`config.mk`:
```
export PLATFORM = ihp-sg13g2
export DESIGN_NAME = rom_load_ctrl
export DESIGN_NICKNAME = d
export VERILOG_FILES = /design/src/rtl/rom_load_ctrl.sv
export SDC_FILE = /design/constraint.sdc
export NUM_CORES = 1
export LEC_CHECK = 0
export ABC_AREA = 1
export BUFFER_PORTS_ARGS = -buffer_cell sg13g2_buf_2
export CAP_MARGIN = 20
export CORE_ASPECT_RATIO = 0.75
export CORE_UTILIZATION = 46
export CTS_CLUSTER_DIAMETER = 120
export DETAILED_ROUTE_END_ITERATION = 16
export GPL_TIMING_DRIVEN = 0
export PLACE_DENSITY = 0.8
export SLEW_MARGIN = 20
export SYNTH_ARGS = -nofsm -noshare
export SYNTH_HDL_FRONTEND = slang
export SYNTH_SLANG_ARGS = --single-unit
export TNS_END_PERCENT = 10
```
`constraint.sdc`:
```
create_clock -name clk_sys -period 1.9 [get_ports clk_sys]
set_clock_uncertainty 0.15 [all_clocks]
set_input_delay 0.19 -clock clk_sys [delete_from_list [all_inputs] [get_ports clk_sys]]
set_output_delay 0.19 -clock clk_sys [all_outputs]
set_load 0.03 [all_outputs]
```
`src/rtl/rom_load_ctrl.sv`:
```
// ROM download sequencer: steers the HPS ioctl byte stream into four ROM regions,
// captures the title number and holds the game core in reset until a verified load.
module rom_load_ctrl #(
    parameter int unsigned R1_BASE  = 'h08000,
    parameter int unsigned R2_BASE  = 'h10000,
    parameter int unsigned R3_BASE  = 'h18000,
    parameter int unsigned ROM_SIZE = 'h1A000,
    parameter int unsigned RST_HOLD = 1024
) (
    input  logic        clk_sys,
    input  logic        reset_n,
    input  logic        ioctl_download,
    input  logic        ioctl_wr,
    input  logic [24:0] ioctl_addr,
    input  logic [7:0]  ioctl_dout,
    input  logic [7:0]  ioctl_index,
    output logic [3:0]  rom_sel,
    output logic [17:0] rom_addr,
    output logic [7:0]  rom_data,
    output logic [3:0]  tno,
    output logic        core_reset,
    output logic        load_ok,
    output logic        load_err,
    output logic [15:0] checksum
);

    localparam int HOLD_W = $clog2(RST_HOLD + 1);

    typedef enum logic [2:0] {
        S_IDLE,
        S_LOAD,
        S_CHECK,
        S_HOLD,
        S_RUN,
        S_ERR
    } state_t;

    state_t              r_state;
    state_t              w_next_state;
    logic                r_dl_q;
    logic [3:0]          r_rom_sel;
    logic [17:0]         r_rom_addr;
    logic [7:0]          r_rom_data;
    logic [3:0]          r_tno;
    logic                r_core_reset;
    logic                r_load_ok;
    logic                r_load_err;
    logic [15:0]         r_checksum;
    logic [24:0]         r_byte_cnt;
    logic                r_ovf;
    logic [HOLD_W-1:0]   r_hold_cnt;

    logic                w_rise;
    logic                w_fall;
    logic                w_accept;
    logic                w_in_range;
    logic                w_rom_wr;
    logic                w_ovf_wr;
    logic                w_tno_wr;
    logic                w_check_ok;
    logic [3:0]          w_sel;
    logic [17:0]         w_base;
    logic [17:0]         w_off;
    logic [24:0]         w_cnt_base;
    logic [15:0]         w_sum_base;

    assign w_rise = ioctl_download & ~r_dl_q;
    assign w_fall = ~ioctl_download & r_dl_q;

    // The rise cycle and the fall cycle both still take a byte: the rise through
    // w_rise, the fall because the state is still LOAD during that cycle.
    assign w_accept   = ioctl_wr & (w_rise | (r_state == S_LOAD));
    assign w_in_range = ioctl_addr < 25'(ROM_SIZE);
    assign w_rom_wr   = w_accept & (ioctl_index == 8'd0) & w_in_range;
    assign w_ovf_wr   = w_accept & (ioctl_index == 8'd0) & ~w_in_range;
    assign w_tno_wr   = w_accept & (ioctl_index == 8'd1);
    assign w_check_ok = (r_byte_cnt == 25'(ROM_SIZE)) & ~r_ovf;

    // A new download restarts the byte count and checksum from zero, with the
    // rise-cycle byte (if any) added on top.
    assign w_cnt_base = w_rise ? 25'd0 : r_byte_cnt;
    assign w_sum_base = w_rise ? 16'd0 : r_checksum;

    // NOTE: every variable in an always_comb gets a default first, so no path can infer a latch.
    always_comb begin
        w_sel  = 4'b1000;
        w_base = 18'(R3_BASE);
        if (ioctl_addr < 25'(R1_BASE)) begin
            w_sel  = 4'b0001;
            w_base = 18'd0;
        end else if (ioctl_addr < 25'(R2_BASE)) begin
            w_sel  = 4'b0010;
            w_base = 18'(R1_BASE);
        end else if (ioctl_addr < 25'(R3_BASE)) begin
            w_sel  = 4'b0100;
            w_base = 18'(R2_BASE);
        end
    end

    // Offset modulo 2^18 equals the full difference truncated to 18 bits.
    assign w_off = ioctl_addr[17:0] - w_base;

    always_comb begin
        w_next_state = r_state;
        case (r_state)
            S_LOAD:  if (w_fall) w_next_state = S_CHECK;
            S_CHECK: w_next_state = w_check_ok ? S_HOLD : S_ERR;
            S_HOLD:  if (r_hold_cnt == HOLD_W'(1)) w_next_state = S_RUN;
            default: w_next_state = r_state;
        endcase
        if (w_rise) begin
            w_next_state = S_LOAD;
        end
    end

    // NOTE: sequential state is written with non-blocking assignments only, so every
    // register samples pre-edge values regardless of statement order.
    always_ff @(posedge clk_sys or negedge reset_n) begin
        if (!reset_n) begin
            r_state      <= S_IDLE;
            r_dl_q       <= 1'b0;
            r_core_reset <= 1'b1;
            r_hold_cnt   <= '0;
        end else begin
            r_state      <= w_next_state;
            r_dl_q       <= ioctl_download;
            r_core_reset <= (w_next_state != S_RUN);
            if (r_state == S_CHECK) begin
                r_hold_cnt <= HOLD_W'(RST_HOLD);
            end else if ((r_state == S_HOLD) && (r_hold_cnt != '0)) begin
                r_hold_cnt <= r_hold_cnt - 1'b1;
            end
        end
    end

    always_ff @(posedge clk_sys or negedge reset_n) begin
        if (!reset_n) begin
            r_rom_sel  <= 4'b0;
            r_rom_addr <= 18'd0;
            r_rom_data <= 8'd0;
            r_tno      <= 4'd0;
        end else begin
            r_rom_sel <= w_rom_wr ? w_sel : 4'b0;
            if (w_rom_wr) begin
                r_rom_addr <= w_off;
                r_rom_data <= ioctl_dout;
            end
            if (w_tno_wr) begin
                r_tno <= ioctl_dout[3:0];
            end
        end
    end

    always_ff @(posedge clk_sys or negedge reset_n) begin
        if (!reset_n) begin
            r_byte_cnt <= 25'd0;
            r_checksum <= 16'd0;
            r_ovf      <= 1'b0;
            r_load_ok  <= 1'b0;
            r_load_err <= 1'b0;
        end else begin
            r_byte_cnt <= w_rom_wr ? w_cnt_base + 25'd1 : w_cnt_base;
            r_checksum <= w_rom_wr ? w_sum_base + {8'd0, ioctl_dout} : w_sum_base;
            if (w_rise) begin
                r_ovf      <= w_ovf_wr;
                r_load_ok  <= 1'b0;
                r_load_err <= 1'b0;
            end else begin
                if (w_ovf_wr) begin
                    r_ovf <= 1'b1;
                end
                if (r_state == S_CHECK) begin
                    r_load_ok  <= w_check_ok;
                    r_load_err <= ~w_check_ok;
                end
            end
        end
    end

    assign rom_sel    = r_rom_sel;
    assign rom_addr   = r_rom_addr;
    assign rom_data   = r_rom_data;
    assign tno        = r_tno;
    assign core_reset = r_core_reset;
    assign load_ok    = r_load_ok;
    assign load_err   = r_load_err;
    assign checksum   = r_checksum;

endmodule
```
==> run summary, run 1 <==
Rows -> 30
Diodes inserted -> 0
Placed cell areas -> 9600 um^2
Hpwl dp -> 13.4 mm
Crit-path cells -> inv_4 > nand2_2 > buf_8 > nand3_1 > o21ai_1 > nand2_2 > nand2_2 > nand2_2 > nand2_2 > nand2_2 > nand3_1 > nand3_1 > buf_1 > nand3_1 > nand4_1 > nor3_2 > nand3_1 > xnor2_1
Register-to-register setup slack -> -240 ps
Crit end category -> flip-flop
Failing checks -> fanout limit, setup timing
CP top delay family -> simple AND/OR/NAND/NOR gates
Critical-path top delay cell -> dfrbpq_2
Worst vdd ir -> 20.8 mV
Core area -> 17,800 um^2
Main flop type after synthesis -> dfrbpq_1
Worst path bufs/invs -> 3
Starting density of the core -> 47.9%
Tot GR Track Use -> 9.32%
Worst r2r dst -> checksum[14]
Hold Startpoint -> ioctl_addr[19]
Initial drt markers -> 355
Routed Antenna Nets -> 0
Mapped Nets -> 560
Status -> finished with violations
DRT Pass-1 Iters -> 5
GR Util Metal2 -> 24.1%
Tapcell Cnt -> 0
Worst setup margin -> -236 ps
Design area -> 11,600 um^2
Clock slew at reported path FFs -> 30 ps
CP Class -> flip-flop to flip-flop
Worst path max stage delay -> 190 ps
Clock Tree Root -> buf_8
Share of layout cells above drive strength 1 -> 26.1%
Final setup vio count -> 28
Syn Area/Cell -> 16.6 um^2
Nets -> 811
GR Util Metal3 -> 13.5%
Clk Latency, worst-skew pair -> 300 ps
Gp weighted congestion -> 0.474
RSZ-0062 raised after global routing -> yes
IO buf count -> 97
Die Width -> 192 um
Clock tree buffer depth -> 2
Reg-to-Reg Start -> r_dl_q
Critical Path AT -> 2150 ps
Crit path required time -> 1920 ps
Pwr per Cell Area -> 487 nW/um^2
TritonCTS Buffers -> 17
Most frequent CP cell -> nand2_2
Max Slew Vio Count -> 0
# DRC -> 0
Vias/cell -> 5.99
Antenna violations before repair -> 0
Global route overflow -> 0
Fmax -> 0.468 GHz
Die footprint -> 29,400 um^2
Worst Path Max Fanout -> 7
Sequential fraction of the synthesis area -> 54.0%
CTS tree -> built
Area grow syn2layout -> 35.9%
FF+latch count, synth -> 94
Drt wl/cell -> 26.2 um
Hold slack -> 55.5 ps
Largest net degree at the start of global routing -> 17
Num ports -> 98
Global-route wire length before repair -> 31.7 mm
Vias in the first global route -> 4,691
WHS Path Cells -> 4
Max_slew headroom -> 87.0%
R2R depth -> 18
Tmin final -> 2140 ps
Routed WL -> 20.1 mm
Period Utilization, post-route -> 112%
Post-layout util -> 65.1%
Die Y -> 153 um
Max-fanout violation count -> 1
Maxcap violations -> 0
CTS Sinks -> 94
Busiest grt layer -> Metal2
Setup TNS -> -2960 ps
LEAKAGE -> 489 nW
Unique masters post-synth -> 31
Critical path startpoint category -> flip-flop
Metal4 global-route usage -> 0.747%
Post-Syn Instances -> 515
Yosys Warn Count -> 1
Final Hold Viols -> 0
Worst-Margin Slew -> 325 ps
Worst Hold Class -> input pin to flip-flop
H-tree depth -> 4
Hold EP -> rom_sel[2]
Vias -> 4,592
Cell Area, Synth -> 8530 um^2
where the power goes:
group | internal, mW | switching [mW] | total, mW
clock | 1.26 | 0.588 | 1.85
combinational | 0.363 | 0.457 | 0.821
sequential | 2.89 | 0.0852 | 2.98
total | 4.52 | 1.13 | 5.65
flip-flops by register name, summed over array words and instances, names as in the netlist:
signal      flops
checksum       16
core_reset      1
load_err        1
load_ok         1
r_byte_cnt     25
r_dl_q          1
r_hold_cnt     11
r_ovf           1
r_state         3
rom_addr       18
rom_data        8
rom_sel         4
tno             4
worst min-delay path, cell delays in order:
cell and delay [ps]:
buf_2 60, nor4_2 30, and2_1 90, and4_1 100
placed cells by master (no fill, tap or decap), types with 2 or more instances in the layout:
cell / netlist / layout
inv_4: 2 / 3
buf_2: 0 / 112
nor3_1: 8 / 5
nor2_2: 2 / 10
dlygate4sd3_1: 0 / 26
inv_2: 6 / 6
o21ai_1: 36 / 36
nor2b_1: 17 / 15
and3_1: 2 / 2
nor3_2: 8 / 11
a21o_1: 2 / 2
xor2_1: 8 / 8
buf_16: 0 / 16
buf_4: 0 / 3
a22oi_1: 2 / 2
dfrbpq_1: 94 / 89
nand2_1: 77 / 73
nand3_1: 30 / 30
nor4_1: 14 / 13
nand2_2: 15 / 19
nor4_2: 3 / 4
buf_1: 9 / 97
nand4_1: 7 / 7
a21oi_1: 16 / 15
nor2b_2: 1 / 3
mux2_1: 16 / 16
inv_1: 61 / 62
xnor2_1: 26 / 26
dfrbpq_2: 0 / 5
nor2_1: 39 / 31
nand2b_1: 7 / 7
and2_1: 2 / 2
buf_8: 2 / 6
area by class of cell:
| cell class | instances | area (um^2) |
|---|---|---|
| clock inverter | 2 | 10.9 |
| inverter | 69 | 403 |
| timing repair buffer | 233 | 2220 |
| multi-input combinational | 341 | 3500 |
| buffer | 10 | 90.7 |
| fill | 796 | 6210 |
| clock buffer | 17 | 749 |
| sequential | 94 | 4610 |
worst max path at each step:
stage | cells after the start | endpoint | from | slack [ps]
after floorplan | 20 | checksum[15] | r_dl_q | 90
after global placement | 13 | r_byte_cnt[24] | ioctl_addr[21] | -240
after detailed placement | 17 | r_byte_cnt[19] | ioctl_download | -760
after CTS | 15 | r_byte_cnt[19] | r_dl_q | -170
after global routing | 18 | checksum[14] | r_dl_q | -440
final | 18 | checksum[14] | r_dl_q | -240
metal layers:
layer   up-vias  wire length, um
Metal1     2251                -
Metal2     2134            10400
Metal3      203             8440
Metal4        4             1180
Metal5        -               41
cell usage after synthesis (all sizes together) (3+ instances only):
library cell,count,area share (%)
dfrbpq,94,54
nand2b,7,0.74
nor4,17,2.6
nand2,92,8.5
nor3,16,2.4
nand4,7,0.89
nor2,41,3.6
and3,3,0.45
nor2b,18,2.0
nand3,30,3.2
o21ai,36,3.8
a21oi,16,1.7
mux2,16,3.4
inv,69,4.7
buf,11,1.3
xnor2,26,4.4
xor2,8,1.4
cells by family after synthesis:
logic type | count (synthesis) | share of synthesized area [%]
XOR/XNOR | 34 | 5.79
AND/OR/NAND/NOR | 235 | 24.7
flip-flops | 94 | 54.0
buffers and inverters | 80 | 5.98
AO/OA/AOI/OAI | 56 | 6.08
multiplexers | 16 | 3.40
through the flow:
stage	instances	worst slack [ps]	total power, mW
after floorplan	515	94.3	3.36
after global placement	612	-237	3.51
after detailed placement	638	-763	3.56
after CTS	766	-170	5.60
after global routing	766	-443	5.85
final	766	-236	5.65
repair_timing:
action                                  4_1_cts  5_1_grt
endpoints found under the setup margin       49       60
setup buffers                                84       16
resized for setup                            23       30
pin swaps                                    17       19
hold buffers                                 26        0
hold endpoints to repair                     33        0
Power figures use the tool's default switching activity.
==> inputs of run 2 (changes only) <==
--- a/config.mk
+++ b/config.mk
@@ -8,7 +8,6 @@
 export ABC_AREA = 1
 export BUFFER_PORTS_ARGS = -buffer_cell sg13g2_buf_2
 export CAP_MARGIN = 20
-export CORE_ASPECT_RATIO = 0.75
 export CORE_UTILIZATION = 46
 export CTS_CLUSTER_DIAMETER = 120
 export DETAILED_ROUTE_END_ITERATION = 16
==> run 2 against run 1 <==
Against the previous run:
- the flow still finishes with violations (fanout limit, setup timing)
- combinational power shrank 9.3%
- global-route usage shrank 0.54 points
- sequential cell count stayed put
- core utilization is 4.0 points lower
- sequential share of layout area up 2.2 points
- clock-buffer cell count did not move
- largest cell class unchanged
- worst setup slack better by 110 ps
- sequential power about the same
- wire length shrank 5.6%
- design area shrank 5.2%
==> run summary, run 2 (same netlist as run 1, synthesis figures left out) <==
LEAKAGE -> 518 nW
Fill count -> 881
CTS Sinks -> 94
Largest net degree at the start of global routing -> 17
Vias in the first global route -> 4,231
Clock slew at reported path FFs -> 40 ps
Nets -> 772
Max-fanout violation count -> 1
Die Width -> 171 um
Clock Tree Root -> buf_4
Setup TNS -> -1230 ps
Critical Path AT -> 2100 ps
RSZ-0062 raised after global routing -> yes
Tmin final -> 2020 ps
Total power -> 4.84 mW
CP Class -> flip-flop to flip-flop
Starting density of the core -> 47.5%
Die footprint -> 29,300 um^2
Final Hold Viols -> 0
Gp weighted congestion -> 0.489
Crit end category -> flip-flop
Max_slew headroom -> 83.1%
Crit path required time -> 1970 ps
Worst-Margin Slew -> 424 ps
Fmax -> 0.495 GHz
Critical path startpoint category -> flip-flop
Routed WL -> 19.0 mm
Num ports -> 98
Most common cell after layout, fill and taps aside -> buf_2
Tot GR Track Use -> 8.78%
Clock tree buffer depth -> 2
Tapcell Cnt -> 0
Maxcap violations -> 0
Global route overflow -> 0
H-tree depth -> 4
Status -> finished with violations
Vias/cell -> 5.96
Area grow syn2layout -> 28.7%
Hold slack -> 28.6 ps
Pwr per Cell Area -> 441 nW/um^2
Diodes inserted -> 0
Clk Latency, worst-skew pair -> 340 ps
Worst setup margin -> -121 ps
Hpwl dp -> 13.3 mm
Routed Antenna Nets -> 0
Share of layout cells above drive strength 1 -> 27.5%
Critical-path top delay cell -> dfrbpq_2
Drt wl/cell -> 26.1 um
TritonCTS Buffers -> 17
Period Utilization, post-route -> 106%
Most frequent CP cell -> nand2_2
Worst vdd ir -> 10.1 mV
Most frequent cells in the layout -> buf_2, dfrbpq_1, nand2_1, buf_1, inv_1
Core area -> 18,000 um^2
Worst path max stage delay -> 190 ps
# DRC -> 0
Most flop-heavy register -> r_byte_cnt
Rows -> 35
Worst Hold Class -> input pin to flip-flop
Failing checks -> fanout limit, setup timing
Crit-path cells -> inv_4 > nand2_2 > buf_8 > buf_8 > nand2_2 > inv_2 > nand2_2 > o21ai_1 > nand2_2 > nand2_2 > nand2_2 > nand2_2 > nand2_2 > nand3_1 > nand3_1 > nand2_2 > nand2_2 > nand2_2 > nand4_1 > buf_4 > nor2_2 > nand3_1 > nand2_1 > nand2_1
CTS tree -> built
Antenna violations before repair -> 0
Post-layout util -> 61.1%
Die Y -> 171 um
Max FFs per register -> 25
Vias -> 4,335
DRT Pass-1 Iters -> 4
Max Slew Vio Count -> 0
Post-Place Worst Slack -> -484 ps
Initial drt markers -> 260
IO buf count -> 97
Global-route wire length before repair -> 29.1 mm
Final setup vio count -> 17
Worst Path Max Fanout -> 5
run 2: final timing paths:
| kind | depth (start not counted) | endpoint | from | slack, ps |
|---|---|---|---|---|
| setup / recovery | 24 | checksum[15] | r_dl_q | -120 |
| hold / removal | 5 | r_ovf | ioctl_addr[16] | 30 |
| setup reg to reg | 24 | checksum[15] | r_dl_q | -120 |
| hold reg to reg | 1 | rom_addr[16] | rom_addr[16] | 130 |
| max in group asynchronous | 5 | rom_addr[10] | reset_n | 760 |
| min in group asynchronous | 3 | r_hold_cnt[10] | reset_n | 220 |
run 2: critical path, delay by kind of cell (launching register included):
kind            cells  cell delay [ps]
compound gates      1               70
simple gates       18             1130
flops               1              190
buf+inv             5              360
run 2: routing by layer:
layer,wire length [um],part of all wire [%],track usage (%)
Metal4,996,5.3,0.140
Metal5,39,0.21,0
Metal3,7890,42,12.6
Metal2,10000,53,23.6
run 2: through the flow:
| step | cell area (um^2) | instances |
|---|---|---|
| floorplan | 8530 | 515 |
| global placement | 9410 | 612 |
| detailed placement | 9600 | 639 |
| CTS | 10700 | 712 |
| global route | 11000 | 727 |
| finish | 11000 | 727 |
run 2: layout make-up:
type,count,area (um^2),share of cell area [%]
repair buffers,194,1950,17.8
flip-flops and latches,94,4610,42.0
clock inverters,2,10.9,0.0992
clock buffers,17,392,3.57
inverters,69,410,3.73
plain buffers,10,88.9,0.810
multi-input cells,341,3510,32.0
run 2: what timing repair did:
item / in CTS / in global routing
pin swaps: 15 / 17
resized for setup: 21 / 31
endpoints found under the hold margin: 33 / 1
setup endpoints to repair: 43 / 60
hold buffers: 27 / 1
setup buffers: 28 / 19
run 2: power by group:
part / switching (mW) / internal (mW)
combinational: 0.418 / 0.327
clock: 0.485 / 0.638
sequential: 0.0912 / 2.88
==> inputs of run 3 (changes only) <==
--- a/config.mk
+++ b/config.mk
@@ -13,6 +13,7 @@
 export DETAILED_ROUTE_END_ITERATION = 16
 export GPL_TIMING_DRIVEN = 0
 export PLACE_DENSITY = 0.8
+export SKIP_CTS_REPAIR_TIMING = 1
 export SLEW_MARGIN = 20
 export SYNTH_ARGS = -nofsm -noshare
 export SYNTH_HDL_FRONTEND = slang
==> run 3 against run 2 <==
Against the previous run:
- the run still ends with fanout limit, setup timing unresolved
- sequential share of layout area is 1.1 points higher
- design area fell by 2.5%
- wire length shrank 6.0%
- critical path type unchanged
- largest cell class unchanged
==> run summary, run 3 (same netlist as run 1, synthesis figures left out) <==
Global-route wire length before repair -> 26.5 mm
Worst-Margin Slew -> 381 ps
Most flop-heavy register -> r_byte_cnt
Most frequent CP cell -> nor3_2
Largest net degree at the start of global routing -> 17
Non-Filler Instances -> 704
Routed Antenna Nets -> 0
Clock slew at reported path FFs -> 40 ps
Metal2 wire length -> 9.40 mm
CTS tree -> built
Routed WL -> 17.8 mm
Failing checks -> fanout limit, setup timing
Status -> finished with violations
Area grow syn2layout -> 25.5%
CTS Sinks -> 94
Clock power share -> 23.4%
Die footprint -> 29,300 um^2
Pint -> 3.82 mW
Post-Place Worst Slack -> -484 ps
Critical path startpoint category -> flip-flop
Vias in the first global route -> 3,975
Net Switching -> 970 uW
Worst path max stage delay -> 220 ps
Die Width -> 171 um
Nets -> 749
DRT Pass-1 Iters -> 4
Critical-path top delay cell -> nor3_2
DP Cell Count -> 639
RSZ-0062 raised after global routing -> yes
H-tree depth -> 4
Worst setup margin -> -258 ps
Crit path required time -> 1970 ps
IO buf count -> 97
Core area -> 18,000 um^2
Tot GR Track Use -> 7.99%
Vias -> 4,126
Metal3 wire length -> 7.55 mm
Diodes inserted -> 0
Rows -> 35
Total power -> 4.79 mW
Final Hold Viols -> 0
Crit end category -> flip-flop
Critical Path AT -> 2220 ps
Tmin final -> 2160 ps
Worst Hold Class -> input pin to flip-flop
Maxcap violations -> 0
Initial drt markers -> 265
Pwr per Cell Area -> 448 nW/um^2
Metal4 wire len -> 814 um
Most common cell after layout, fill and taps aside -> buf_2
Fmax -> 0.463 GHz
Worst Path Max Fanout -> 5
Comb pwr share -> 14.5%
Crit-path cells -> inv_4 > nand2_2 > buf_8 > nand2_2 > nand3_1 > nor3_2 > nand3_1 > nor3_2 > nand4_1 > nor3_2 > nand4_1 > nor3_2 > nand3_1 > nand2_1
Drt wl/cell -> 25.3 um
Gp weighted congestion -> 0.489
Clock Tree Root -> buf_4
Fill count -> 916
Max Slew Vio Count -> 0
Sequential Power Share -> 62.1%
Starting density of the core -> 47.5%
Num ports -> 98
Worst path bufs/invs -> 2
Clock tree buffer depth -> 2
Vias/cell -> 5.86
Hpwl dp -> 13.3 mm
Clk Latency, worst-skew pair -> 340 ps
Final setup vio count -> 18
Period Utilization, post-route -> 114%
Sw Share -> 20.3%
CP top delay family -> simple AND/OR/NAND/NOR gates
CP Class -> flip-flop to flip-flop
Max-fanout violation count -> 1
Global route overflow -> 0
Max_slew headroom -> 84.8%
Max FFs per register -> 25
Most frequent cells in the layout -> buf_2, dfrbpq_1, nand2_1, inv_1, buf_1
Die Y -> 171 um
TritonCTS Buffers -> 17
# DRC -> 0
Share of layout cells above drive strength 1 -> 25.4%
Tapcell Cnt -> 0
Worst vdd ir -> 5.87 mV
LEAKAGE -> 527 nW
Antenna violations before repair -> 0
-- run 3: cell count changes in the layout (fill, tap and decap cells not counted), moves of 2 or more --
cell     change
buf_8        -3
nor2_2       -2
buf_2        -6
nand2_2      -8
nand2_1      +8
nor2_1       +2
buf_1       -14
-- run 3: worst paths after layout --
kind | start | endpoint | slack (ps) | cells past startpoint
max in group asynchronous | reset_n | rom_addr[10] | 810 | 5
min | ioctl_index[0] | r_ovf | 30 | 5
min reg2reg | rom_addr[16] | rom_addr[16] | 130 | 1
max | r_dl_q | r_byte_cnt[21] | -260 | 14
max reg2reg | r_dl_q | r_byte_cnt[21] | -260 | 14
min in group asynchronous | reset_n | r_hold_cnt[10] | 190 | 3
-- run 3: power groups by stage --
stage	clock, mW	sequential [mW]	combinational (mW)
5_1_grt	1.23	2.99	0.773
4_1_cts	1.15	2.96	0.575
3_5_place_dp	0	2.99	0.572
3_3_place_gp	0	2.99	0.523
6_report	1.12	2.97	0.695
2_1_floorplan	0	3.00	0.362
-- run 3: per-layer routing --
layer,GRT usage (%),vias up,share of wire [%]
Metal1,-,2129,-
Metal2,20.8,1875,53
Metal5,0,-,0.38
Metal4,0.0776,5,4.6
Metal3,12.0,117,42
-- run 3: tightest hold or removal path, delay by kind of cell --
kind                   cells  cell delay, ps
buffers and inverters      2             100
AOI/OAI and AO/OA          1              40
and+or+nand+nor            2             140
-- run 3: area by class of cell --
class / count / area (um^2) / share of cell area, %
Sequential cell: 94 / 4610 / 43.1
Clock buffer: 17 / 392 / 3.66
Timing Repair Buffer: 171 / 1730 / 16.1
Buffer: 10 / 88.9 / 0.831
Multi-Input combinational cell: 341 / 3460 / 32.4
Clock inverter: 2 / 10.9 / 0.102
Inverter: 69 / 408 / 3.81
-- run 3: stage by stage --
stage | cell area, um^2 | hold WS, ps | setup TNS [ps] | utilization (%)
after CTS | 10000 | -199 | -8200 | 55.7
after floorplan | 8530 | 72.2 | 0 | -
after detailed placement | 9600 | 120 | -9570 | 53.4
after global placement | 9410 | 117 | -1790 | 52.3
after global routing | 10700 | 10.6 | -6380 | 59.6
final | 10700 | 27.5 | -2520 | 59.6
